## config.mk

```make
export PLATFORM = ihp-sg13g2
export DESIGN_NAME = j1_dbus_wb_master
export DESIGN_NICKNAME = d
export VERILOG_FILES = /design/src/rtl/j1_dbus_wb_master_pkg.sv /design/src/rtl/j1_dbus_wb_master.sv
export SDC_FILE = /design/constraint.sdc
export NUM_CORES = 1
export LEC_CHECK = 0
export BUFFER_PORTS_ARGS = -buffer_cell sg13g2_buf_2
export CAP_MARGIN = 15
export CORE_MARGIN = 30
export CORE_UTILIZATION = 35
export DETAILED_ROUTE_END_ITERATION = 8
export PLACE_DENSITY = 0.69
export SETUP_SLACK_MARGIN = 0.15
export SLEW_MARGIN = 20
export SYNTH_ARGS = -nofsm -noshare
export SYNTH_HDL_FRONTEND = slang
export SYNTH_SLANG_ARGS = --single-unit
```

## constraint.sdc

```tcl
create_clock -name clk -period 1.2 [get_ports clk]
set_input_delay 0.06 -clock clk [delete_from_list [all_inputs] [get_ports clk]]
set_output_delay 0.06 -clock clk [all_outputs]
set_load 0.02 [all_outputs]
```

## src/rtl/j1_dbus_wb_master_pkg.sv

```systemverilog
// Shared types for the J1 data-bus to Wishbone bridge.
package j1_dbus_wb_master_pkg;

  typedef enum logic [1:0] {
    IDLE = 2'd0,
    BUSY = 2'd1,
    DONE = 2'd2
  } wb_state_t;

  localparam logic [1:0] WB_SEL_ALL = 2'b11;

endpackage

```

## src/rtl/j1_dbus_wb_master.sv

```systemverilog
// J1 data bus to Wishbone B4 classic master; stalls the core until ack/err.
// Optional watchdog: define J1_WB_TIMEOUT_EN to end a BUSY cycle after TIMEOUT cycles.
module j1_dbus_wb_master
  import j1_dbus_wb_master_pkg::*;
#(
  parameter int unsigned TIMEOUT = 255
) (
  input  logic        clk,
  input  logic        reset_n,
  input  logic [15:0] dbus_adr,
  input  logic        dbus_re,
  input  logic        dbus_we,
  input  logic [15:0] dbus_dat_o,
  output logic [15:0] dbus_dat_i,
  output logic        stall,
  output logic        bus_err,
  output logic        wb_cyc_o,
  output logic        wb_stb_o,
  output logic        wb_we_o,
  output logic [15:0] wb_adr_o,
  output logic [1:0]  wb_sel_o,
  output logic [15:0] wb_dat_o,
  input  logic [15:0] wb_dat_i,
  input  logic        wb_ack_i,
  input  logic        wb_err_i
);

  if (TIMEOUT < 2 || TIMEOUT > 65535) begin : g_timeout_range
    $error("TIMEOUT must be in 2..65535");
  end

  wb_state_t state;
  logic      req;
  logic      wd_expire;

  assign req      = dbus_re | dbus_we;
  assign wb_sel_o = WB_SEL_ALL;

`ifdef J1_WB_TIMEOUT_EN
  logic [15:0] wd_cnt;

  // Zero in every non-BUSY cycle, so the first BUSY cycle always sees 0.
  always_ff @(posedge clk or negedge reset_n) begin
    if (!reset_n) begin
      wd_cnt <= '0;
    end else if (state == BUSY) begin
      wd_cnt <= wd_cnt + 16'd1;
    end else begin
      wd_cnt <= '0;
    end
  end

  assign wd_expire = (wd_cnt == 16'(TIMEOUT - 1));
`else
  assign wd_expire = 1'b0;
`endif

  // Depends only on state and the core request: no ack-to-core path.
  always_comb begin
    stall = 1'b0;
    if (state == BUSY || (state == IDLE && req)) begin
      stall = 1'b1;
    end
  end

  always_ff @(posedge clk or negedge reset_n) begin
    if (!reset_n) begin
      state      <= IDLE;
      wb_cyc_o   <= 1'b0;
      wb_stb_o   <= 1'b0;
      wb_we_o    <= 1'b0;
      wb_adr_o   <= '0;
      wb_dat_o   <= '0;
      dbus_dat_i <= '0;
      bus_err    <= 1'b0;
    end else begin
      bus_err <= 1'b0;
      case (state)
        IDLE: begin
          if (req) begin
            state    <= BUSY;
            wb_cyc_o <= 1'b1;
            wb_stb_o <= 1'b1;
            wb_we_o  <= dbus_we;
            wb_adr_o <= dbus_adr;
            wb_dat_o <= dbus_dat_o;
          end
        end
        BUSY: begin
          if (wb_err_i || wd_expire) begin
            state    <= DONE;
            wb_cyc_o <= 1'b0;
            wb_stb_o <= 1'b0;
            wb_we_o  <= 1'b0;
            bus_err  <= 1'b1;
            if (!wb_we_o) begin
              dbus_dat_i <= '0;
            end
          end else if (wb_ack_i) begin
            state    <= DONE;
            wb_cyc_o <= 1'b0;
            wb_stb_o <= 1'b0;
            wb_we_o  <= 1'b0;
            if (!wb_we_o) begin
              dbus_dat_i <= wb_dat_i;
            end
          end
        end
        DONE: begin
          state <= IDLE;
        end
        default: begin
          state <= IDLE;
        end
      endcase
    end
  end

endmodule

```

Word-level counts from Yosys, hierarchy flattened

Cells that the tools add are included.

Register bits: 53
Bits of input ports: 54
Output and inout bits: 55
Word-level logic and storage cells: 39

Equality and inequality tests: 5
Multiplexer cells: 17
Bitwise operators: 1
Reductions and logical operators: 9

Operators with widths:

| cell                 | count |
|---|---|
| $mux W16             | 4 |
| $mux W1              | 7 |
| $mux W2              | 3 |
| $ne A2 B2 Y1 const B | 3 |
| $pmux W1 S2          | 2 |
| $pmux W2 S2          | 1 |
| $reduce_and A2 Y1    | 2 |
| $reduce_and A4 Y1    | 1 |
| $reduce_bool A2 Y1   | 2 |
| $ne A3 B3 Y1 const B | 1 |
| $reduce_and A3 Y1    | 1 |
| $eq A2 B1 Y1 const B | 1 |
| $logic_not A2 Y1     | 1 |
| $logic_and A1 B1 Y1  | 1 |
| $logic_or A1 B1 Y1   | 1 |
| $or A1 B1 Y1         | 1 |

Depth between registers and ports, before layout

Depth after elaboration: 4
Gate-level depth with buffers: 5
Mapped depth without buffers: 3

Worst setup path after synthesis

Ideal clock, no wire load.

Path type: reg-to-reg
From: reg state[1]
To: reg dbus_dat_i[0]
Data arrival time: 0.853 ns
Data required time: 1.078 ns
Slack: 0.225 ns
Cell stages (with the launch flop): 5
Buffers on the path: 1
Clock period less this slack: 0.975 ns
Cell sequence: dfrbpq_1 -> nand2b_2 -> nor3_2 -> buf_8 -> mux2_1

Cells in the longest elaborated chain, start to end: 2

RTL lines:

| what                        | RTL line                 | RTL |
|---|---|---|
| from (decl)                 | j1_dbus_wb_master.sv:32  | `wb_state_t state;` |
| from (signal assigned)      | j1_dbus_wb_master.sv:68  | `state <= IDLE;` |
| from (signal assigned)      | j1_dbus_wb_master.sv:81  | `state <= BUSY;` |
| from (signal assigned)      | j1_dbus_wb_master.sv:91  | `state <= DONE;` |
| $eq A2 B1 Y1                | j1_dbus_wb_master.sv:78  | `case (state)` |
| $reduce_and A4 Y1 (no line) | n/a                      |  |
| to (signal assigned)        | j1_dbus_wb_master.sv:105 | `dbus_dat_i <= wb_dat_i;` |
| to (decl)                   | j1_dbus_wb_master.sv:14  | `output logic [15:0] dbus_dat_i,` |

Every way passes these cells.
A chain may end at the register's enable or synchronous reset.

Final worst setup path

From: reg state[0]
To: reg wb_dat_o[14]

Cells in the longest elaborated chain, start to end: 2

RTL lines:

| what                        | RTL line                | RTL |
|---|---|---|
| $logic_not A2 Y1            | j1_dbus_wb_master.sv:78 |  |
| $reduce_and A2 Y1 (no line) | n/a                     |  |
| to (signal assigned)        | j1_dbus_wb_master.sv:86 | `wb_dat_o <= dbus_dat_o;` |
| to (decl)                   | j1_dbus_wb_master.sv:22 | `output logic [15:0] wb_dat_o,` |

Every way passes these cells.

==> results.json <==
{
  "tns_ns": 0,
  "cts_root_buf": "buf_4",
  "port_buffers": 106,
  "period_minus_slack_ns": 0.975,
  "cts.sinks": 53,
  "die_width_um": 166,
  "synth_cells": 146,
  "seq_area_mm2": 0.00260,
  "tritoncts": "built",
  "startpoint_type": "register",
  "slew_headroom_pct": 91.2,
  "area_growth_pct": 43.8,
  "fin_crit_sh_pct": 81.3,
  "cts_made_buffers": 9,
  "io_pins": 109,
  "setup_violations": 0,
  "vias": 1579,
  "fill_cells": 579,
  "die_area_mm2": 0.0275,
  "rows": 27,
  "multiInputGateArea_mm2": 0.00119,
  "skew_ns": 0.00342,
  "criticalPathCategory": "reg -> reg",
  "ys_seq_area_share_pct": 66.4,
  "cts.htree.levels": 3,
  "path_clk_slew_ns": 0.05,
  "power_mw": 7.06,
  "routed_via_density": 5.13,
  "drc": 0,
  "status": "completed",
  "core-area_mm2": 0.0107,
  "drt-pass1-iter-count": 3,
  "worstMarginPinSlew_ns": 0.222,
  "power.switching_mw": 1.82,
  "grt_max_degree": 9,
  "place_ws_ns": 0.167,
  "p_seq_share_pct": 54.8,
  "ys_warn_count": 1,
  "num_tap_cells": 0,
  "antenna_found_initial": 0,
  "drt_iter0_drc": 35,
  "fin_ws_ns": 0.225,
  "syn_area_mm2": 0.00391,
  "max_freq_mhz": 1030,
  "min_to": "wb_dat_o[5]",
  "hold_viol_final": 0,
  "grt_pass1_vias": 1709,
  "wl_um": 9610,
  "p_int_mw": 5.24,
  "gp_congestion": 0.582,
  "cts.path.max_buffers": 2,
  "power.density_mw_per_mm2": 1250,
  "drtAntennaViolNets": 0,
  "maxCapViolations": 0,
  "insertion_delay_ns": 0.23,
  "dp_hpwl_um": 7710,
  "yosysUniqueCellTypes": 20,
  "holdCritStartpoint": "dbus_dat_o[5]",
  "instances_no_fill": 308,
  "route.metal3.wl_um": 4740,
  "regToRegSetupSlack_ns": 0.22,
  "n_antenna_cell": 0,
  "initial_core_util_pct": 36.5,
  "dp.cells": 265,
  "fin_hold_ws_ns": 0.0247,
  "switching_share_pct": 25.8,
  "drv_fanout": 0,
  "synth_seq_cells": 53,
  "ir_worst_vdd_mv": 11.5,
  "hp-class": "in -> reg",
  "path_max_fanout": 8,
  "wl_metal2_um": 4870,
  "pwr-share-clk_pct": 9.1,
  "worst_ep_arrival_time_ns": 1.09,
  "drv_slew": 0,
  "layout.nets": 361,
  "wl_metal4_um": 6,
  "whs_path_depth": 2,
  "combPwrFrac_pct": 36.1,
  "end_kind": "register",
  "worstRegToRegCells": 5,
  "p_leak_nw": 364,
  "required_ns": 1.32,
  "drive_gt1_share_pct": 43.2,
  "syn_avg_cell_area_um2": 26.8,
  "overflow": 0,
  "route.detailed.wl_per_inst_um": 31.2,
  "grt_pass1_wl_um": 13200,
  "r2r_start": "state[0]",
  "rsz0062_at_grt": "no",
  "grt_usage_pct": 4.55,
  "r2r-end": "wb_dat_o[14]",
  "die_y_um": 166
}
-- layer usage --
metal,up-vias,track usage (%),part of all wire (%)
Metal1,860,-,-
Metal4,0,0,0.062
Metal2,717,9.90,51
Metal3,2,8.43,49
Metal5,-,0,0
-- cell usage after synthesis (all sizes together) --
library cell  number  share of area (%)
nor2               4               0.83
a21oi              1               0.37
nor3               2               0.65
or2                2               0.51
dfrbpq            53                 66
nand2b             2               0.60
tiehi              1               0.19
and2               1               0.23
o21ai              4               0.93
nor2b             16                3.7
buf                9                2.6
mux2              48                 23
inv                3               0.42
-- worst max path at each step --
stage               startpoint             end  slack, ns  cells after the start
finish                state[0]    wb_dat_o[14]       0.22                      5
global route          state[0]    wb_dat_o[14]       0.17                      5
CTS                   state[1]  dbus_dat_i[13]       0.18                      4
detailed placement    state[0]     wb_adr_o[0]       0.17                      5
global placement      state[1]  dbus_dat_i[12]       0.20                      4
floorplan             state[1]   dbus_dat_i[0]       0.22                      4
-- cells in the final DEF, fill, tap and decap left out --
master,synthesis,final
buf_4,0,11
inv_1,3,6
mux2_1,42,42
nor2b_1,16,16
nor3_1,1,1
mux2_2,6,6
tiehi,1,2
buf_1,4,15
buf_8,2,2
nor3_2,1,1
a21oi_2,1,1
and2_1,1,1
nand2b_2,1,1
or2_2,1,1
o21ai_1,4,4
nor2_1,3,3
buf_2,3,109
nand2b_1,1,1
or2_1,1,1
nor2_2,1,1
dlygate4sd3_1,0,30
dfrbpq_1,53,53
-- flip-flops by register name (all words and copies together), names as in the netlist --
register	count
bus_err	1
wb_we_o	1
wb_adr_o	16
wb_dat_o	16
state	2
dbus_dat_i	16
wb_stb_o	1
-- through the flow --
step,area [µm²],utilization [%]
final,5630,52.4
after global routing,5630,52.4
after CTS,5150,48.0
after detailed placement,4980,46.4
after global placement,4980,46.4
after floorplan,3920,-
-- repair_timing --
| action | in CTS | in global routing |
|---|---|---|
| hold buffers | 1 | 29 |
| resized for setup | 0 | 1 |
| endpoints found under the setup margin | 1 | 8 |
| setup buffers | 1 | 0 |
| endpoints found under the hold margin | 1 | 29 |
-- cells by family after synthesis --
family / share of synthesized area (%)
buffers and inverters: 3.06
AND/OR/NAND/NOR: 6.54
other: 0.186
flip-flops: 66.4
AO/OA/AOI/OAI: 1.30
multiplexers: 22.5
-- worst max-delay path, stage by stage, from the launching register on --
cell and delay, ns:
dfrbpq_1 0.21, or2_2 0.16, a21oi_2 0.09, buf_8 0.11, buf_1 0.11, mux2_1 0.19
-- cell type report --
type | count | area share, %
Sequential cell | 53 | 46.1
Timing Repair Buffer | 158 | 29.6
Multi-Input combinational cell | 80 | 21.1
Clock buffer | 9 | 2.32
Clock inverter | 3 | 0.290
Inverter | 3 | 0.290
Tie cell | 2 | 0.258
-- power groups by stage --
| stage | clock [mW] | sequential [mW] | combinational [mW] |
|---|---|---|---|
| after detailed placement | 0 | 3.90 | 2.54 |
| after global placement | 0 | 3.90 | 2.51 |
| after CTS | 0.666 | 3.87 | 2.55 |
| final | 0.639 | 3.87 | 2.55 |
| after floorplan | 0 | 4.33 | 1.03 |
| after global routing | 0.723 | 3.94 | 2.75 |
Note: power is estimated with default switching activity, not from simulation.
